This run uses the ASAP7 PDK with modified .lib files. The gates' delay, capacitance and power values were changed, so the results differ from those of the original ASAP7. The other PDK files (.lef, .gds, wire RC) are unchanged.

`config.mk`:
```
export PLATFORM = asap7
export DESIGN_NAME = tx_round_robin_arbiter
export DESIGN_NICKNAME = d
export VERILOG_FILES = /design/src/rtl/tx_round_robin_arbiter.sv
export SDC_FILE = /design/constraint.sdc
export NUM_CORES = 1
export LEC_CHECK = 0
export ABC_AREA = 0
export BC_NLDM_LIB_FILES = /design/modified/asap7sc7p5t_AO_RVT_FF_nldm_211120.lib /design/modified/asap7sc7p5t_INVBUF_RVT_FF_nldm_220122.lib /design/modified/asap7sc7p5t_OA_RVT_FF_nldm_211120.lib /design/modified/asap7sc7p5t_SIMPLE_RVT_FF_nldm_211120.lib /design/modified/asap7sc7p5t_SEQ_RVT_FF_nldm_220123.lib
export BUFFER_PORTS_ARGS = -buffer_cell BUFx2_ASAP7_75t_R
export CAP_MARGIN = 40
export CORE_ASPECT_RATIO = 0.75
export CORE_MARGIN = 2
export CORE_UTILIZATION = 40
export CORNER = BC
export DETAILED_ROUTE_END_ITERATION = 12
export PLACE_DENSITY = 0.71
export SKIP_CTS_REPAIR_TIMING = 1
export SLEW_MARGIN = 5
export SYNTH_ARGS = -nofsm -noshare
export SYNTH_HDL_FRONTEND = slang
export SYNTH_SLANG_ARGS = --single-unit
```
`constraint.sdc`:
```
# times in ps, capacitances in fF
create_clock -name clk -period 190 [get_ports clk]
set_input_delay 19 -clock clk [delete_from_list [all_inputs] [get_ports clk]]
set_output_delay 19 -clock clk [all_outputs]
set_load 3 [all_outputs]
```
`src/rtl/tx_round_robin_arbiter.sv`:
```
// Round-robin arbiter sharing one byte-wide transmit port among NUM_REQ producers.
// One byte per grant, with a watchdog on a transmitter that never starts.
module tx_round_robin_arbiter #(
  parameter int NUM_REQ = 4,
  parameter int GRANT_W = 2,
  parameter int TIMEOUT = 64,
  parameter int TO_W    = 7
) (
  input  logic                 clk,
  input  logic                 n_reset,
  input  logic [NUM_REQ-1:0]   req,
  input  logic [NUM_REQ*8-1:0] req_byte,
  output logic [NUM_REQ-1:0]   ack,
  output logic [7:0]           tx_byte,
  output logic                 transmit,
  input  logic                 is_transmitting,
  output logic [GRANT_W-1:0]   grant_id,
  output logic                 busy,
  output logic                 timeout_err
);

  localparam logic [1:0] S_IDLE      = 2'd0;
  localparam logic [1:0] S_WAIT_BUSY = 2'd1;
  localparam logic [1:0] S_WAIT_DONE = 2'd2;

  logic [1:0]         state_q, state_d;
  logic [GRANT_W-1:0] rr_ptr_q, rr_ptr_d;
  logic [TO_W-1:0]    to_cnt_q, to_cnt_d;
  logic [GRANT_W-1:0] grant_q, grant_d;
  logic [7:0]         byte_q, byte_d;
  logic [NUM_REQ-1:0] ack_q, ack_d;
  logic               tx_q, tx_d;
  logic               err_q, err_d;
  logic               busy_q;

  logic [7:0]         byte_a [NUM_REQ];
  logic               pick_vld;
  logic [GRANT_W-1:0] pick_idx;
  logic [GRANT_W-1:0] scan_idx;
  logic [GRANT_W-1:0] nxt_ptr;

  for (genvar g = 0; g < NUM_REQ; g++) begin : g_unpack
    assign byte_a[g] = req_byte[8*g +: 8];
  end

  // Scan from the far end so the lowest offset from rr_ptr wins.
  always_comb begin
    pick_vld = 1'b0;
    pick_idx = '0;
    scan_idx = '0;
    for (int k = NUM_REQ - 1; k >= 0; k--) begin
      scan_idx = GRANT_W'((int'(rr_ptr_q) + k) % NUM_REQ);
      if (req[scan_idx]) begin
        pick_vld = 1'b1;
        pick_idx = scan_idx;
      end
    end
  end

  assign nxt_ptr = GRANT_W'((int'(grant_q) + 1) % NUM_REQ);

  always_comb begin
    state_d  = state_q;
    rr_ptr_d = rr_ptr_q;
    to_cnt_d = to_cnt_q;
    grant_d  = grant_q;
    byte_d   = byte_q;
    ack_d    = '0;
    tx_d     = 1'b0;
    err_d    = err_q;
    case (state_q)
      S_IDLE: begin
        if (pick_vld && !is_transmitting) begin
          grant_d  = pick_idx;
          byte_d   = byte_a[pick_idx];
          ack_d    = NUM_REQ'(1) << pick_idx;
          tx_d     = 1'b1;
          to_cnt_d = '0;
          state_d  = S_WAIT_BUSY;
        end
      end
      S_WAIT_BUSY: begin
        if (is_transmitting) begin
          state_d = S_WAIT_DONE;
        end else if (to_cnt_q == TO_W'(TIMEOUT - 1)) begin
          err_d    = 1'b1;
          rr_ptr_d = nxt_ptr;
          state_d  = S_IDLE;
        end else begin
          to_cnt_d = to_cnt_q + 1'b1;
        end
      end
      S_WAIT_DONE: begin
        if (!is_transmitting) begin
          rr_ptr_d = nxt_ptr;
          state_d  = S_IDLE;
        end
      end
      default: state_d = S_IDLE;
    endcase
  end

  always_ff @(posedge clk) begin
    if (!n_reset) begin
      state_q  <= S_IDLE;
      rr_ptr_q <= '0;
      to_cnt_q <= '0;
      grant_q  <= '0;
      byte_q   <= '0;
      ack_q    <= '0;
      tx_q     <= 1'b0;
      err_q    <= 1'b0;
      busy_q   <= 1'b0;
    end else begin
      state_q  <= state_d;
      rr_ptr_q <= rr_ptr_d;
      to_cnt_q <= to_cnt_d;
      grant_q  <= grant_d;
      byte_q   <= byte_d;
      ack_q    <= ack_d;
      tx_q     <= tx_d;
      err_q    <= err_d;
      busy_q   <= (state_d != S_IDLE);
    end
  end

  assign ack         = ack_q;
  assign tx_byte     = byte_q;
  assign transmit    = tx_q;
  assign grant_id    = grant_q;
  assign busy        = busy_q;
  assign timeout_err = err_q;

endmodule

```
`asap7_excerpts/config.mk`:
```
# Some lines of asap7/config.mk
# A value set with ?= is a default, which the design's own settings replace.
export DONT_USE_CELLS          = *x1p*_ASAP7* *xp*_ASAP7*
export DONT_USE_CELLS          += SDF* ICG*
export IO_PLACER_H             ?= M4
export IO_PLACER_V             ?= M5
export MIN_ROUTING_LAYER       ?= M2
export MIN_CLK_ROUTING_LAYER   ?= M4
export MAX_ROUTING_LAYER       ?= M7
```
`asap7_excerpts/tech.lef`:
```
# Some lines of asap7/lef/asap7_tech_1x_201209.lef
LAYER M2
  TYPE ROUTING ;
  DIRECTION HORIZONTAL ;
  WIDTH 0.018 ;
  PITCH 0.045 0.036 ;
END M2
LAYER M3
  TYPE ROUTING ;
  DIRECTION VERTICAL ;
  PITCH 0.036 ;
  WIDTH 0.018 ;
END M3
LAYER M4
  TYPE ROUTING ;
  DIRECTION HORIZONTAL ;
  PITCH 0.048 ;
  WIDTH 0.024 ;
END M4
LAYER M5
  TYPE ROUTING ;
  DIRECTION VERTICAL ;
  PITCH 0.048 ;
  WIDTH 0.024 ;
END M5
LAYER M6
  TYPE ROUTING ;
  DIRECTION HORIZONTAL ;
  PITCH 0.064 ;
  WIDTH 0.032 ;
END M6
LAYER M7
  TYPE ROUTING ;
  DIRECTION VERTICAL ;
  PITCH 0.064 ;
  WIDTH 0.032 ;
  TYPE ROUTING ;
  DIRECTION VERTICAL ;
END M7
# Some lines of asap7/lef/asap7sc7p5t_28_R_1x_220121a.lef
SITE asap7sc7p5t
  CLASS CORE ;
  SIZE 0.054 BY 0.270 ;
END asap7sc7p5t
```
`asap7_excerpts/setRC.tcl`:
```
# Some lines of asap7/setRC.tcl
# kohm/um and fF/um, for estimates until the routed wires are extracted.
set_layer_rc -layer M2 -resistance 4.62311E-02 -capacitance 1.84542E-01
set_layer_rc -layer M3 -resistance 3.63251E-02 -capacitance 1.53955E-01
set_layer_rc -layer M4 -resistance 2.03083E-02 -capacitance 1.89434E-01
set_layer_rc -layer M5 -resistance 1.93005E-02 -capacitance 1.71593E-01
set_layer_rc -layer M6 -resistance 1.18619E-02 -capacitance 1.76146E-01
set_layer_rc -layer M7 -resistance 1.25311E-02 -capacitance 1.47030E-01
set_wire_rc -signal -resistance 3.23151E-02 -capacitance 1.73323E-01
set_wire_rc -clock -resistance 5.13971E-02 -capacitance 1.44549E-01
```
`asap7_excerpts/modified/cells.lib`:
```
/* modified .lib (not the original values) */
/* Excerpt of the modified library that the flow read. It holds, for a selection of cell families,
   the type with the most instances after synthesis of run 1. Some cells of the worst setup path
   after layout of run 1 are included. Some of that path's arcs have their delay table, with only
   the index points near the path's slews and loads. The other tables are samples, cut to their
   first index points. All files have the units and conditions of the first. Other cells, attributes
   and tables are omitted. */
/* /design/modified/asap7sc7p5t_AO_RVT_FF_nldm_211120.lib (modified) */
library (asap7sc7p5t_AO_RVT_FF_nldm_211120) {
  delay_model : table_lookup;
  capacitive_load_unit (1,ff);
  leakage_power_unit : "1pW";
  time_unit : "1ps";
  voltage_unit : "1V";
  nom_voltage : 0.77;
  lu_table_template (delay_template_7x7_x1) {
    variable_1 : input_net_transition;
    variable_2 : total_output_net_capacitance;
  }
  cell (AO21x1_ASAP7_75t_R) {
    area : 0.08748;
    leakage_power () {
      value : 98.4181;
    }
    pin (Y) {
      direction : output;
      function : "(A1 * A2) + (B)";
      max_capacitance : 46.08;
      timing () {
        related_pin : "A1";
        timing_sense : positive_unate;
        timing_type : combinational;
        cell_rise (delay_template_7x7_x1) {
          index_1 ("5, 10, 20");
          index_2 ("0.72, 1.44");
          values ( \
            "10.0905, 11.952", \
            "10.809, 12.6735", \
            "11.9986, 13.8972" \
          );
        }
      }
    }
    pin (A1) {
      direction : input;
      capacitance : 0.657208;
      rise_capacitance : 0.657208;
      fall_capacitance : 0.648293;
    }
    pin (A2) {
      direction : input;
      capacitance : 0.672223;
      rise_capacitance : 0.672223;
      fall_capacitance : 0.672041;
    }
    pin (B) {
      direction : input;
      capacitance : 0.672531;
      rise_capacitance : 0.664427;
      fall_capacitance : 0.672531;
    }
  }
}
/* /design/modified/asap7sc7p5t_INVBUF_RVT_FF_nldm_220122.lib (modified) */
library (asap7sc7p5t_INVBUF_RVT_FF_nldm_211120) {
  lu_table_template (delay_template_7x7_x1) {
    variable_1 : input_net_transition;
    variable_2 : total_output_net_capacitance;
  }
  power_lut_template (power_template_7x7_x1) {
    variable_1 : input_transition_time;
    variable_2 : total_output_net_capacitance;
  }
  cell (BUFx2_ASAP7_75t_R) {
    area : 0.0729;
    leakage_power () {
      value : 88.7182;
    }
    pin (Y) {
      direction : output;
      function : "A";
      max_capacitance : 92.16;
      timing () {
        related_pin : "A";
        timing_sense : positive_unate;
        timing_type : combinational;
        cell_rise (delay_template_7x7_x1) {
          index_1 ("5, 10, 20");
          index_2 ("1.44, 2.88, 5.76");
          values ( \
            "12.5763, 14.8429, 18.862", \
            "14.0875, 16.3483, 20.3698", \
            "16.7655, 19.0122, 23.0235" \
          );
        }
      }
    }
    pin (A) {
      direction : input;
      capacitance : 0.68668;
      rise_capacitance : 0.68668;
      fall_capacitance : 0.68628;
    }
  }
  cell (INVx1_ASAP7_75t_R) {
    area : 0.04374;
    leakage_power () {
      value : 49.5766;
    }
    pin (Y) {
      direction : output;
      function : "!A";
      max_capacitance : 46.08;
      timing () {
        related_pin : "A";
        timing_sense : negative_unate;
        timing_type : combinational;
        cell_rise (delay_template_7x7_x1) {
          index_1 ("5, 10, 20");
          index_2 ("0.72, 1.44");
          values ( \
            "3.60364, 4.97388", \
            "4.62915, 6.14069", \
            "6.08044, 8.08822" \
          );
        }
      }
      internal_power () {
        related_pin : "A";
        rise_power (power_template_7x7_x1) {
          index_1 ("5, 10");
          index_2 ("0.72, 1.44");
          values ( \
            "0.182653, 0.188116", \
            "0.175864, 0.179152" \
          );
        }
      }
    }
    pin (A) {
      direction : input;
      capacitance : 0.656367;
      rise_capacitance : 0.656331;
      fall_capacitance : 0.656367;
    }
  }
}
/* /design/modified/asap7sc7p5t_OA_RVT_FF_nldm_211120.lib (modified) */
library (asap7sc7p5t_OA_RVT_FF_nldm_211120) {
  lu_table_template (delay_template_7x7_x1) {
    variable_1 : input_net_transition;
    variable_2 : total_output_net_capacitance;
  }
  power_lut_template (power_template_7x7_x1) {
    variable_1 : input_transition_time;
    variable_2 : total_output_net_capacitance;
  }
  cell (OA211x2_ASAP7_75t_R) {
    area : 0.11664;
    leakage_power () {
      value : 103.278;
    }
    pin (Y) {
      direction : output;
      function : "(A1 * B * C) + (A2 * B * C)";
      max_capacitance : 92.16;
      timing () {
        related_pin : "A1";
        timing_sense : positive_unate;
        timing_type : combinational;
        cell_rise (delay_template_7x7_x1) {
          index_1 ("5, 10, 20");
          index_2 ("1.44, 2.88");
          values ( \
            "16.6487, 19.1294", \
            "17.8697, 20.268", \
            "20.2204, 22.677" \
          );
        }
      }
      internal_power () {
        related_pin : "C";
        when : "(!A1 * A2 * B)";
        rise_power (power_template_7x7_x1) {
          index_1 ("5, 10, 20");
          index_2 ("1.44, 2.88");
          values ( \
            "0.256383, 0.263086", \
            "0.254006, 0.260481", \
            "0.251055, 0.256525" \
          );
        }
      }
    }
    pin (A1) {
      direction : input;
      capacitance : 0.638576;
      rise_capacitance : 0.633234;
      fall_capacitance : 0.638576;
    }
    pin (A2) {
      direction : input;
      capacitance : 0.673094;
      rise_capacitance : 0.672679;
      fall_capacitance : 0.673094;
    }
    pin (B) {
      direction : input;
      capacitance : 0.51568;
      rise_capacitance : 0.51568;
      fall_capacitance : 0.507743;
    }
    pin (C) {
      direction : input;
      capacitance : 0.527768;
      rise_capacitance : 0.527768;
      fall_capacitance : 0.518188;
    }
  }
}
/* /design/modified/asap7sc7p5t_SIMPLE_RVT_FF_nldm_211120.lib (modified) */
library (asap7sc7p5t_SIMPLE_RVT_FF_nldm_250407) {
  lu_table_template (delay_template_7x7) {
    variable_1 : input_net_transition;
    variable_2 : total_output_net_capacitance;
  }
  cell (AND2x2_ASAP7_75t_R) {
    area : 0.08748;
    cell_leakage_power : 133.429;
    leakage_power () {
      value : 133.429;
    }
    pin (Y) {
      direction : output;
      function : "(A * B)";
      max_capacitance : 92.16;
      timing () {
        related_pin : "B";
        timing_sense : positive_unate;
        timing_type : combinational;
        cell_rise (delay_template_7x7) {
          index_1 ("5, 10");
          index_2 ("1.44, 2.88");
          values ( \
            "13.0973, 15.3576", \
            "14.4067, 16.6571" \
          );
        }
      }
    }
    pin (A) {
      direction : input;
      capacitance : 0.559872;
      rise_capacitance : 0.559872;
      fall_capacitance : 0.548694;
    }
    pin (B) {
      direction : input;
      capacitance : 0.571241;
      rise_capacitance : 0.570378;
      fall_capacitance : 0.571241;
    }
  }
  cell (NAND2x1_ASAP7_75t_R) {
    area : 0.08748;
    cell_leakage_power : 86.8971;
    leakage_power () {
      value : 86.8971;
    }
    pin (Y) {
      direction : output;
      function : "(!A) + (!B)";
      max_capacitance : 46.08;
      timing () {
        related_pin : "A";
        timing_sense : negative_unate;
        timing_type : combinational;
        cell_rise (delay_template_7x7) {
          index_1 ("5, 10, 20");
          index_2 ("0.72, 1.44");
          values ( \
            "4.65296, 5.85432", \
            "5.63639, 6.84492", \
            "7.37658, 8.81454" \
          );
        }
      }
    }
    pin (A) {
      direction : input;
      capacitance : 1.23004;
      rise_capacitance : 1.23004;
      fall_capacitance : 1.19165;
    }
    pin (B) {
      direction : input;
      capacitance : 1.23183;
      rise_capacitance : 1.22999;
      fall_capacitance : 1.23183;
    }
  }
  cell (NOR2x1_ASAP7_75t_R) {
    area : 0.08748;
    cell_leakage_power : 44.038;
    leakage_power () {
      value : 44.038;
    }
    pin (Y) {
      direction : output;
      function : "(!A * !B)";
      max_capacitance : 46.08;
      timing () {
        related_pin : "A";
        timing_sense : negative_unate;
        timing_type : combinational;
        cell_rise (delay_template_7x7) {
          index_1 ("5, 10");
          index_2 ("0.72, 1.44, 2.88");
          values ( \
            "6.24663, 7.9858, 11.3874", \
            "7.36866, 9.16334, 12.5819" \
          );
        }
      }
    }
    pin (A) {
      direction : input;
      capacitance : 1.56879;
      rise_capacitance : 1.51596;
      fall_capacitance : 1.56879;
    }
    pin (B) {
      direction : input;
      capacitance : 1.59003;
      rise_capacitance : 1.59003;
      fall_capacitance : 1.58721;
    }
  }
  cell (OR2x2_ASAP7_75t_R) {
    area : 0.08748;
    cell_leakage_power : 124.955;
    leakage_power () {
      value : 124.955;
    }
    pin (Y) {
      direction : output;
      function : "(A) + (B)";
      max_capacitance : 92.16;
    }
    pin (A) {
      direction : input;
      capacitance : 0.786543;
      rise_capacitance : 0.76927;
      fall_capacitance : 0.786543;
    }
    pin (B) {
      direction : input;
      capacitance : 0.783698;
      rise_capacitance : 0.783698;
      fall_capacitance : 0.782915;
    }
  }
  cell (OR3x1_ASAP7_75t_R) {
    area : 0.08748;
    pin (Y) {
      direction : output;
      function : "(A) + (B) + (C)";
      max_capacitance : 46.08;
      timing () {
        related_pin : "A";
        timing_sense : positive_unate;
        timing_type : combinational;
        cell_fall (delay_template_7x7) {
          index_1 ("20, 40");
          index_2 ("1.44, 2.88");
          values ( \
            "25.1243, 29.4693", \
            "29.7559, 34.2128" \
          );
        }
      }
    }
    pin (A) {
      direction : input;
      capacitance : 0.895562;
      rise_capacitance : 0.895562;
      fall_capacitance : 0.89388;
    }
    pin (B) {
      direction : input;
      capacitance : 0.840066;
      rise_capacitance : 0.824;
      fall_capacitance : 0.840066;
    }
    pin (C) {
      direction : input;
      capacitance : 0.885387;
      rise_capacitance : 0.867433;
      fall_capacitance : 0.885387;
    }
  }
  cell (XOR2x2_ASAP7_75t_R) {
    area : 0.16038;
    cell_leakage_power : 159.297;
    leakage_power () {
      value : 159.297;
    }
    pin (Y) {
      direction : output;
      function : "(A * !B) + (!A * B)";
      max_capacitance : 92.16;
      timing () {
        related_pin : "B";
        timing_sense : non_unate;
        timing_type : combinational;
        cell_rise (delay_template_7x7) {
          index_1 ("10, 20");
          index_2 ("1.44, 2.88");
          values ( \
            "21.5833, 23.8151", \
            "24.0995, 26.3293" \
          );
        }
      }
    }
    pin (A) {
      direction : input;
      capacitance : 1.47382;
      rise_capacitance : 1.3597;
      fall_capacitance : 1.47382;
    }
    pin (B) {
      direction : input;
      capacitance : 1.60098;
      rise_capacitance : 1.60098;
      fall_capacitance : 1.5913;
    }
  }
}
/* /design/modified/asap7sc7p5t_SEQ_RVT_FF_nldm_220123.lib (modified) */
library (asap7sc7p5t_SEQ_RVT_FF_nldm_220123) {
  lu_table_template (delay_template_7x7) {
    variable_1 : input_net_transition;
    variable_2 : total_output_net_capacitance;
  }
  power_lut_template (passive_power_template_7x1) {
    variable_1 : input_transition_time;
  }
  cell (DFFHQNx1_ASAP7_75t_R) {
    area : 0.2916;
    leakage_power () {
      value : 149.191;
    }
    pin (QN) {
      direction : output;
      function : "IQN";
      max_capacitance : 46.08;
      timing () {
        related_pin : "CLK";
        timing_sense : non_unate;
        timing_type : rising_edge;
        cell_fall (delay_template_7x7) {
          index_1 ("10, 20, 40");
          index_2 ("2.88, 5.76");
          values ( \
            "33.1831, 40.0046", \
            "35.2698, 42.0934", \
            "38.2881, 45.1116" \
          );
        }
      }
    }
    pin (CLK) {
      direction : input;
      capacitance : 0.51679;
      rise_capacitance : 0.512275;
      fall_capacitance : 0.51679;
      internal_power () {
        when : "(!D * !QN)";
        fall_power (passive_power_template_7x1) {
          index_1 ("5, 10, 20");
          values ( \
            "0.963518, 0.955741, 0.948819" \
          );
        }
      }
    }
    pin (D) {
      direction : input;
      capacitance : 0.615136;
      rise_capacitance : 0.615136;
      fall_capacitance : 0.613063;
    }
    ff (IQN,IQNN) {
      clocked_on : "CLK";
      next_state : "!D";
    }
  }
}
```
The following results are with the modified .lib, not the original.
; Yosys cells after proc, flatten, opt, wreduce, memory -nomap -nowiden
; Index checks and enable logic that the tools add are counted.
[classes]
add_sub_neg = 5
n_mul = 0
div_mod_pow = 0
order_cmp = 5
eq_ne = 8
shifts = 1
n_mux = 33
bitwise_logic = 2
n_reduce_logical = 12
[ops]
columns = op, count
row1 = $mux 2, 11
row2 = $mux 7, 3
row3 = $bmux 8 s2, 1
row4 = $mux 8, 2
row5 = $pmux 7 s2, 1
row6 = $lt 2x3->1 const B, 4
row7 = $ne 2x2->1 const B, 5
row8 = $mux 1, 9
row9 = $bmux 1 s2, 4
row10 = $reduce_and 4->1, 2
row11 = $add 7x1->7 const B, 1
row12 = $eq 7x6->1 const B, 1
row13 = $pmux 2 s3, 1
row14 = $reduce_and 3->1, 2
row15 = $reduce_bool 2->1, 3
row16 = $add 2x1->2 const B, 2
row17 = $add 2x2->2 const B, 2
row18 = $pmux 2 s2, 1
row19 = $reduce_and 2->1, 2
row20 = $shl 1x2->4 const A, 1
row21 = $ge 3x3->1 const B, 1
row22 = $not 2->3, 1
row23 = $eq 2x1->1 const B, 1
row24 = $eq 2x2->1 const B, 1
row25 = 4 further kinds, 4
[word_totals]
ff_bits = 28
latch_bits = 0
ram_bits = 0
romBits = 0
in_bits = 39
wordCells = 75
memories = 0

; Longest topological paths before layout
; Gate-level depths: netlist of run 1.
[logic_depth]
depth_word = 11
depth_mapped = 7
depth_no_buf = 6

; Worst setup path before layout of run 1
; Ideal clock, no wire load.
[synth_path]
path_kind = register -> register
from = register to_cnt_q[0]
to = register to_cnt_q[4]
setup_ps = 11.5
arrival_ps = 153.8
t_required_ps = 178.5
path_slack_ps = 24.7
stages_incl_launch_ff = 6
n_path_buf = 0
synth_period_minus_slack_ps = 165.3
path_cell_list = DFFHQNx1 OR3x1 OR3x1 OR3x1 XOR2x2 AND2x2
[synth_between]
elab_chain_len = 4
[synth_rtl]
columns = item, line
row1 = "start, declared", 28  ; logic [TO_W-1:0] to_cnt_q, to_cnt_d;
row2 = "start signal, assigned", 117  ; to_cnt_q <= to_cnt_d;
row3 = $add 7x1->7, 90  ; to_cnt_d = to_cnt_q + 1'b1;
row4 = $mux 7, 85  ; end else if (to_cnt_q == TO_W'(TIMEOUT - 1)) begin
row5 = $mux 7, 83  ; if (is_transmitting) begin
row6 = $pmux 7 s2, 71  ; case (state_q)
; Parallel ways exist; a longest one is shown, timed or not. The select of a mux whose other input is x is not followed.
; A chain may end at the register's enable or synchronous reset.

; Final worst setup path of run 1
; Ends and elaborated chain as after synthesis.

; The excerpt's cells in the synthesized netlist of run 1
[synth_cell_usage]
columns = cell_type, count, area_um2
row1 = OA211x2, 32, 3.732
row2 = INVx1, 30, 1.312
row3 = DFFHQNx1, 28, 8.165
row4 = AO21x1, 12, 1.050
row5 = AND2x2, 8, 0.700
row6 = BUFx2, 8, 0.583
row7 = NAND2x1, 6, 0.525
row8 = NOR2x1, 5, 0.437
row9 = XOR2x2, 3, 0.481
row10 = OR2x2, 3, 0.262
row11 = OR3x1, 3, 0.262
row12 = types not in the excerpt (19), 51, 7.028
row13 = all cells, 189, 24.538

; Slew, load and delay along the final worst setup path of run 1
; Extracted parasitics: loads include the wires, and delays are computed at the effective capacitance, not at the whole load.
[layout_launch]
path_kind = register -> register
launch_clk_at_ps = 37.7
[layout_arcs]
columns = cell_type, arc, edges, input_wire_delay_ps, in_slew_ps, fanout, output_load_fF, cell_delay_ps
row1 = DFFHQNx1, CLK to QN, rise to fall, 0.0, 33.7, 4, 5.08, 42.4
row2 = OR3x1, A to Y, fall to fall, 0.2, 28.3, 2, 1.88, 28.3
row3 = OR3x1, C to Y, fall to fall, 0.2, 15.3, 3, 3.65, 30.7
row4 = OR3x1, B to Y, fall to fall, 0.3, 24.1, 2, 2.47, 29.3
row5 = XOR2x2, B to Y, fall to rise, 0.2, 18.1, 1, 0.59, 22.3
row6 = AND2x2, B to Y, rise to rise, 0.0, 5.7, 1, 0.68, 12.1
[layout_path_end]
arrival_ps = 203.7
t_required_ps = 224.7
path_slack_ps = 21.0

The following results are with the modified .lib, not the original.
==> results.toml, run 1 <==
[place]
io_buffer_count = 55
dp_slack_ps = 19.5
placed_area_sq_um = 29.2
globalplace.congestion = 0.580
dpl.hpwl_um = 451
dp_cells = 284

[synth]
syn_inst = 189
yosysWarnings = 1
ys_ff_latch = 28
ys_seq_area_frac = 0.333
mappedNetlistArea_sq_um = 24.5
avgSynthCellArea_sq_um = 0.130
synthesis.nets = 228
synthDistinctLibCells = 30

[die]
start_util = 0.422
ios = 56
die_area_sq_um = 141
num_rows = 24
die_y_um = 10.8
die_x_um = 13.0
core_sq_um = 58.1

[cells_and_area]
antennaDiodeCount = 0
final_common_cell = "BUFx2"
final_cell_mix = "60 x BUFx2, 32 x OA211x2, 30 x INVx1"
area_delta_synth_final_pct = 21.2
num-nets-final = 282
finalNonFillerCells = 290
fin_area_sq_um = 29.7
drive_above_1_share = 0.562

[run]
drv_cap = 0

[sta]
worst_pin_slew_ps = 75.6
finalClockSkew_ps = 3.14
max_freq_mhz = 5920
hold_viol_final = 0
slew_violations = 0
slew_headroom = 0.764
tns_ps = 0
fin_crit_sh = 0.890
finalSetupViolCount = 0
min_period_ps = 169
rsz0062_at_grt = "no"
setup_ws_ps = 21.0

[pwr]
p_seq_frac = 0.538
power_w = 0.000597
p_clk_frac = 0.205
comb_power_share = 0.256
p_switching_w = 0.000140
intPower_w = 0.000456
p_leak_nw = 19.3
peakVddDrop_mv = 4.97
power_density_nw_per_um2 = 20100
power.share.switching = 0.235

[clock_tree]
clk_path_buf_depth = 2
numCtsBuffers = 3
htreeDepth = 1
clk_pin_slew_ps = 34
root_buffer = "BUFx2"
clkLatencyLatePin_ps = 38
clock-sinks = 28
cts_tree = "done"

[run_status]
outcome = "finished clean"

[worst_setup_path]
critPathKind = "reg2reg"
startpoint_type = "register"
end_kind = "register"
cp.required_ps = 225
crit_fanout = 4
crit_arrival_ps = 204

[routing]
via_count = 1997
drt_iter0_markers = 97
wirelength_um = 562
wl_m4_um = 60
wl_m2_um = 227
ant_nets = 0
first_pass_iters = 4
viasPerCell = 6.89
wl_per_cell_um = 1.94
drc = 0
wl_m3_um = 221

[global_route]
overflow = 0
grt_max_degree = 18
grt_pass1_vias = 1709
track_usage = 0.0468
grt_first_pass_wirelength_um = 848

[hold_path]
min_path_type = "in2reg"
[worst max-delay path, stage by stage, from the launching register on]
cell and delay (ps):
DFFHQNx1 42, OR3x1 28, OR3x1 31, OR3x1 29
XOR2x2 22, AND2x2 12
[power by group through the flow]
| stage | logic [W] | clock network (W) | registers [W] |
|---|---|---|---|
| CTS | 0.000152 | 0.000123 | 0.000321 |
| finish | 0.000153 | 0.000122 | 0.000321 |
| global route | 0.000159 | 0.000129 | 0.000322 |
| detailed placement | 0.000152 | 0 | 0.000332 |
| floorplan | 0.000117 | 0 | 0.000331 |
| global placement | 0.000152 | 0 | 0.000332 |
[stage by stage]
step	util	hold WS (ps)
2_1_floorplan	-	19.9
3_3_place_gp	0.503	35.7
3_5_place_dp	0.503	35.9
4_1_cts	0.509	-7.02
5_1_grt	0.512	3.47
6_report	0.512	5.01
[kinds of logic after synthesis]
family                    after synthesis  share of synthesized area
and+or+nand+nor                        43                      0.163
AOI/OAI and AO/OA                      71                      0.373
buffers and inverters                  42                     0.0986
DFF                                    28                      0.333
xor gates and xnor gates                5                     0.0327
[cell type report]
cell class,count,area [sq um]
timing repair buffer,60,4.42
multi-input combinational,119,14.0
clock buffer,4,0.394
fill,306,28.4
inverter,31,1.40
tap,48,1.40
sequential,28,8.16
[synthesized netlist by cell type]
master | count | area share
OR2x2 | 3 | 0.011
OA31x2 | 8 | 0.071
AO22x1 | 1 | 0.0053
OAI21x1 | 2 | 0.0095
OR3x2 | 1 | 0.0042
OA21x2 | 3 | 0.012
OR4x1 | 2 | 0.0083
XOR2x2 | 3 | 0.020
AOI21x1 | 2 | 0.0095
DFFHQNx1 | 28 | 0.33
INVx1 | 30 | 0.053
XNOR2x2 | 2 | 0.013
NOR2x1 | 5 | 0.018
NAND2x2 | 1 | 0.0059
BUFx12f | 1 | 0.011
AND4x1 | 2 | 0.0083
AO221x2 | 7 | 0.046
OA211x2 | 32 | 0.15
AO21x1 | 12 | 0.043
OR5x1 | 1 | 0.0048
BUFx2 | 8 | 0.024
AND3x1 | 8 | 0.029
NAND2x1 | 6 | 0.021
AND2x2 | 8 | 0.029
OR4x2 | 1 | 0.0048
OR3x1 | 3 | 0.011
INVx4 | 1 | 0.0036
AND4x2 | 2 | 0.0095
BUFx3 | 2 | 0.0071
AO221x1 | 4 | 0.024
[metal layers]
metal  vias up  part of all wire  track usage
M7           -                 0            0
M6           0                 0            0
M5           0             0.094       0.0236
M4          46              0.11       0.0163
M3         143              0.39       0.0752
M2        1015              0.40        0.115
M1         793                 -            -
[worst paths after layout]
| path | slack [ps] | startpoint | cells after the start | endpoint |
|---|---|---|---|---|
| setup / recovery | 21 | to_cnt_q[0]$_SDFFE_PN0P_ | 5 | to_cnt_q[4]$_SDFFE_PN0P_ |
| hold / removal | 5 | req_byte[11] | 3 | tx_byte[3]$_SDFFE_PN0P_ |
| setup reg to reg | 21 | to_cnt_q[0]$_SDFFE_PN0P_ | 5 | to_cnt_q[4]$_SDFFE_PN0P_ |
| hold reg to reg | 37 | timeout_err$_SDFFE_PN0P_ | 2 | timeout_err$_SDFFE_PN0P_ |
[flip-flops by register name (all words and copies together) (netlist names)]
signal	cells
ack	4
busy	1
grant_id	2
rr_ptr_q	2
state_q	2
timeout_err	1
to_cnt_q	7
transmit	1
tx_byte	8
Power figures use the tool's default switching activity.
==> inputs of run 2 (changes only) <==
Settings changed: CORE_ASPECT_RATIO 0.75 to 2, GPL_TIMING_DRIVEN set to 0.
The following results are with the modified .lib, not the original.
==> run 2 against run 1 <==
Worst hold slack worse by 3.0 ps. Register-to-register slack got worse by 3 ps. Via count down 2.6%. Power up 0.24%. Final area up 5.6%. Largest cell class unchanged. Clock power decreased by 3%.
==> results.toml, run 2 (synthesized netlist as in run 1, its figures left out) <==
[worst_setup_path]
critPathBufInv = 1
timing.rr.start = "rr_ptr_q[0]$_SDFFE_PN0P_"
r2r_setup_slack_ps = 18
end_kind = "register"
r2r-end = "tx_byte[5]$_SDFFE_PN0P_"
cp_cell_sequence = "AND3x1 > AO221x1 > BUFx3 > OR3x2 > AO21x1 > AO221x2"
critPathLaunch = "rr_ptr_q[0]$_SDFFE_PN0P_"
cpPeakStageDelay_ps = 40
crit_fanout = 10
critPathTopFamily = "simple AND/OR/NAND/NOR gates"
critPathKind = "reg2reg"
slowest_stage = "DFFHQNx1"
startpoint_type = "register"
crit_arrival_ps = 213
cp.required_ps = 231
worst-r2r-cell-count = 6

[sta]
min_period_ps = 172
finalSetupViolCount = 0
hold_viol_final = 0
slew_violations = 0
worst_pin_slew_ps = 43.0
slew_headroom = 0.866
fin_hold_ws_ps = 2.04
tns_ps = 0
max_freq_mhz = 5820
finalClockSkew_ps = 2.83
rsz0062_at_grt = "no"
fin_crit_sh = 0.904

[cells_and_area]
area_delta_synth_final_pct = 28.0
drive_above_1_share = 0.576
fillCellCount = 356
final_cell_mix = "65 x BUFx2, 32 x OA211x2, 30 x INVx1"
final_common_cell = "BUFx2"
num-nets-final = 290
antennaDiodeCount = 0
largest_register_ffs = 8

[global_route]
track_usage = 0.0479
grt_max_degree = 17
overflow = 0
grt_first_pass_wirelength_um = 897
grt_pass1_vias = 1939

[clock_tree]
clk_path_buf_depth = 2
clkLatencyLatePin_ps = 41
clock-sinks = 28
cts_tree = "done"
htreeDepth = 1
numCtsBuffers = 3
root_buffer = "BUFx4"
clk_pin_slew_ps = 22

[pwr]
power_w = 0.000598
power_density_nw_per_um2 = 19000
p_leak_nw = 20.0
peakVddDrop_mv = 11.1

[place]
globalplace.congestion = 0.508
dpl.hpwl_um = 494
io_buffer_count = 55

[run]
drv_cap = 0

[die]
core_sq_um = 58.9
die_area_sq_um = 144
num_rows = 40
die_x_um = 9.54
die_y_um = 15.1
start_util = 0.417
ios = 56

[routing]
viasPerCell = 5.90
ant_nets = 0
via_count = 1946
wirelength_um = 577
drc = 0
wl_per_cell_um = 1.75
drt_iter0_markers = 74
first_pass_iters = 3

[hold_path]
holdPathStages = 3
min_path_type = "in2reg"
hold-path-endpoint = "tx_byte[3]$_SDFFE_PN0P_"
min-delay-start = "req_byte[11]"

[run_status]
outcome = "finished clean"
## run 2: through the flow
stage               utilization  area (sq um)  setup WS, ps  instances
global route              0.533          31.4          14.9        330
CTS                       0.531          31.3          20.0        328
finish                    0.533          31.4          18.3        330
detailed placement        0.524          30.9          14.9        324
global placement          0.524          30.9          15.6        324
floorplan                     -          24.5          24.7        189
## run 2: worst register-to-register path: stages (launching register included)
cell      delay [ps]
DFFHQNx1          40
AND3x1            15
AO221x1           18
BUFx3             22
OR3x2             39
AO21x1            18
AO221x2           19
## run 2: worst max-delay path by stage
stage                     depth (start not counted)                        to  slack (ps)
after detailed placement                          8   tx_byte[1]$_SDFFE_PN0P_          15
after global routing                              6   tx_byte[5]$_SDFFE_PN0P_          15
after global placement                            8   tx_byte[1]$_SDFFE_PN0P_          16
final                                             6   tx_byte[5]$_SDFFE_PN0P_          18
after floorplan                                   5  to_cnt_q[4]$_SDFFE_PN0P_          25
after CTS                                         6   tx_byte[5]$_SDFFE_PN0P_          20
## run 2: layer usage
layer,global-route usage,wire [um],vias up
M7,0,0,-
M6,0,0,0
M5,0.0331,61,0
M4,0.0164,41,38
M3,0.100,289,89
M2,0.0828,184,1010
M1,-,-,809
## run 2: final cells by class
class                   count  area [sq um]  area share
repair buffers             57          4.16       0.132
clock inverters             1        0.0729     0.00232
plain buffers              11          1.02      0.0325
inverters                  31          1.40      0.0446
clock buffers               3         0.306     0.00975
flip-flops and latches     28          8.16       0.260
well taps                  80          2.33      0.0743
multi-input cells         119          14.0       0.444
## run 2: power breakdown
| group | total, W | internal, W | switching (W) |
|---|---|---|---|
| combinational | 0.000161 | 0.0000945 | 0.0000664 |
| clock | 0.000118 | 0.0000486 | 0.0000691 |
| sequential | 0.000319 | 0.000313 | 0.00000651 |
| total | 0.000598 | 0.000456 | 0.000142 |
==> inputs of run 3 (changes only) <==
Settings changed: PLACE_DENSITY 0.71 to 0.61.
The following results are with the modified .lib, not the original.
==> run 3 against run 2 <==
Worst setup slack got worse by 0.59 ps. Die area unchanged. First-iteration DRC count decreased by 57%. Global-route usage increased by 0.34 points. Register-to-register slack about the same. Largest power group unchanged. Clock skew decreased by 0.068 ps. Final cell count unchanged. Wire length increased by 2.9%. Non-clock buffer count unchanged.
==> results.toml, run 3 (synthesized netlist as in run 1, its figures left out) <==
[hold_path]
min_path_type = "in2reg"
holdPathStages = 3
min-delay-start = "req_byte[11]"
hold-path-endpoint = "tx_byte[3]$_SDFFE_PN0P_"

[cells_and_area]
antennaDiodeCount = 0
final_common_cell = "BUFx2"
area_delta_synth_final_pct = 28.0
fin_area_sq_um = 31.4
final_cell_mix = "65 x BUFx2, 32 x OA211x2, 30 x INVx1"
drive_above_1_share = 0.576
num-nets-final = 290
largest_register_ffs = 8

[die]
die_y_um = 15.1
num_rows = 40
die_area_sq_um = 144
die_x_um = 9.54
core_sq_um = 58.9
start_util = 0.417
ios = 56

[clock_tree]
root_buffer = "BUFx4"
cts_tree = "done"
htreeDepth = 1
numCtsBuffers = 3
clk_pin_slew_ps = 21
clkLatencyLatePin_ps = 41
clk_path_buf_depth = 2
clock-sinks = 28

[sta]
worst_pin_slew_ps = 45.9
min_period_ps = 172
finalSetupViolCount = 0
hold_viol_final = 0
fin_crit_sh = 0.907
slew_violations = 0
max_freq_mhz = 5810
finalClockSkew_ps = 2.76
rsz0062_at_grt = "no"
tns_ps = 0
fin_hold_ws_ps = 1.76
slew_headroom = 0.857

[worst_setup_path]
critPathKind = "reg2reg"
timing.rr.start = "rr_ptr_q[0]$_SDFFE_PN0P_"
crit_fanout = 10
startpoint_type = "register"
worst-r2r-cell-count = 6
end_kind = "register"
crit_arrival_ps = 214
cp.required_ps = 232
r2r_setup_slack_ps = 18
r2r-end = "tx_byte[2]$_SDFFE_PN0P_"

[routing]
wl_per_cell_um = 1.80
ant_nets = 0
drc = 0
first_pass_iters = 5
wirelength_um = 594
via_count = 1961
drt_iter0_markers = 32
viasPerCell = 5.94

[pwr]
p_clk_frac = 0.199
p_leak_nw = 20.0
power_density_nw_per_um2 = 19100
p_switching_w = 0.000144
comb_power_share = 0.268
peakVddDrop_mv = 10.6
p_seq_frac = 0.532
power_w = 0.000600
power.share.switching = 0.240
intPower_w = 0.000456

[global_route]
grt_pass1_vias = 1921
grt_first_pass_wirelength_um = 945
track_usage = 0.0512
grt_max_degree = 17
overflow = 0

[place]
io_buffer_count = 55
globalplace.congestion = 0.536
dpl.hpwl_um = 500
placed_area_sq_um = 30.9

[run_status]
outcome = "finished clean"

[run]
drv_cap = 0
## run 3: critical path: stages (launching register included)
cell and delay, ps:
DFFHQNx1 40, AND3x1 15, AO221x1 18, BUFx3 22, OR3x2 40, AO21x1 16, AO221x2 20
## run 3: how the worst max path moves through the flow
stage                              from  cells past startpoint                        to
4_1_cts        rr_ptr_q[0]$_SDFFE_PN0P_                      6   tx_byte[2]$_SDFFE_PN0P_
3_3_place_gp                     req[0]                      8   tx_byte[6]$_SDFFE_PN0P_
5_1_grt        rr_ptr_q[0]$_SDFFE_PN0P_                      6   tx_byte[4]$_SDFFE_PN0P_
3_5_place_dp                     req[0]                      8   tx_byte[0]$_SDFFE_PN0P_
6_report       rr_ptr_q[0]$_SDFFE_PN0P_                      6   tx_byte[2]$_SDFFE_PN0P_
2_1_floorplan  to_cnt_q[0]$_SDFFE_PN0P_                      5  to_cnt_q[4]$_SDFFE_PN0P_
## run 3: power by group through the flow
stage          Clock (W)  Combinational (W)  Sequential [W]
2_1_floorplan          0           0.000117        0.000331
3_3_place_gp           0           0.000160        0.000331
3_5_place_dp           0           0.000161        0.000331
4_1_cts         0.000122           0.000161        0.000320
5_1_grt         0.000128           0.000168        0.000320
6_report        0.000120           0.000161        0.000319
## run 3: through the flow
| stage | instances | util | worst slack, ps |
|---|---|---|---|
| 3_5_place_dp | 324 | 0.524 | 13.9 |
| 3_3_place_gp | 324 | 0.524 | 13.9 |
| 2_1_floorplan | 189 | - | 24.7 |
| 4_1_cts | 328 | 0.531 | 17.9 |
| 6_report | 330 | 0.533 | 17.7 |
| 5_1_grt | 330 | 0.533 | 12.4 |
## run 3: layer usage
| layer | vias to the layer above | global-route usage | wire (um) |
|---|---|---|---|
| M7 | - | 0 | 0 |
| M4 | 31 | 0.0218 | 56 |
| M5 | 0 | 0.0273 | 40 |
| M2 | 1023 | 0.0925 | 205 |
| M6 | 0 | 0 | 0 |
| M1 | 809 | - | - |
| M3 | 98 | 0.107 | 292 |
## run 3: final cells by class
type | instances | area [sq um]
Fill cell | 352 | 27.5
Multi-Input combinational cell | 119 | 14.0
Sequential cell | 28 | 8.16
Timing Repair Buffer | 57 | 4.16
Tap cell | 80 | 2.33
Inverter | 31 | 1.40
Buffer | 11 | 1.02
Clock buffer | 3 | 0.306
Clock inverter | 1 | 0.0729
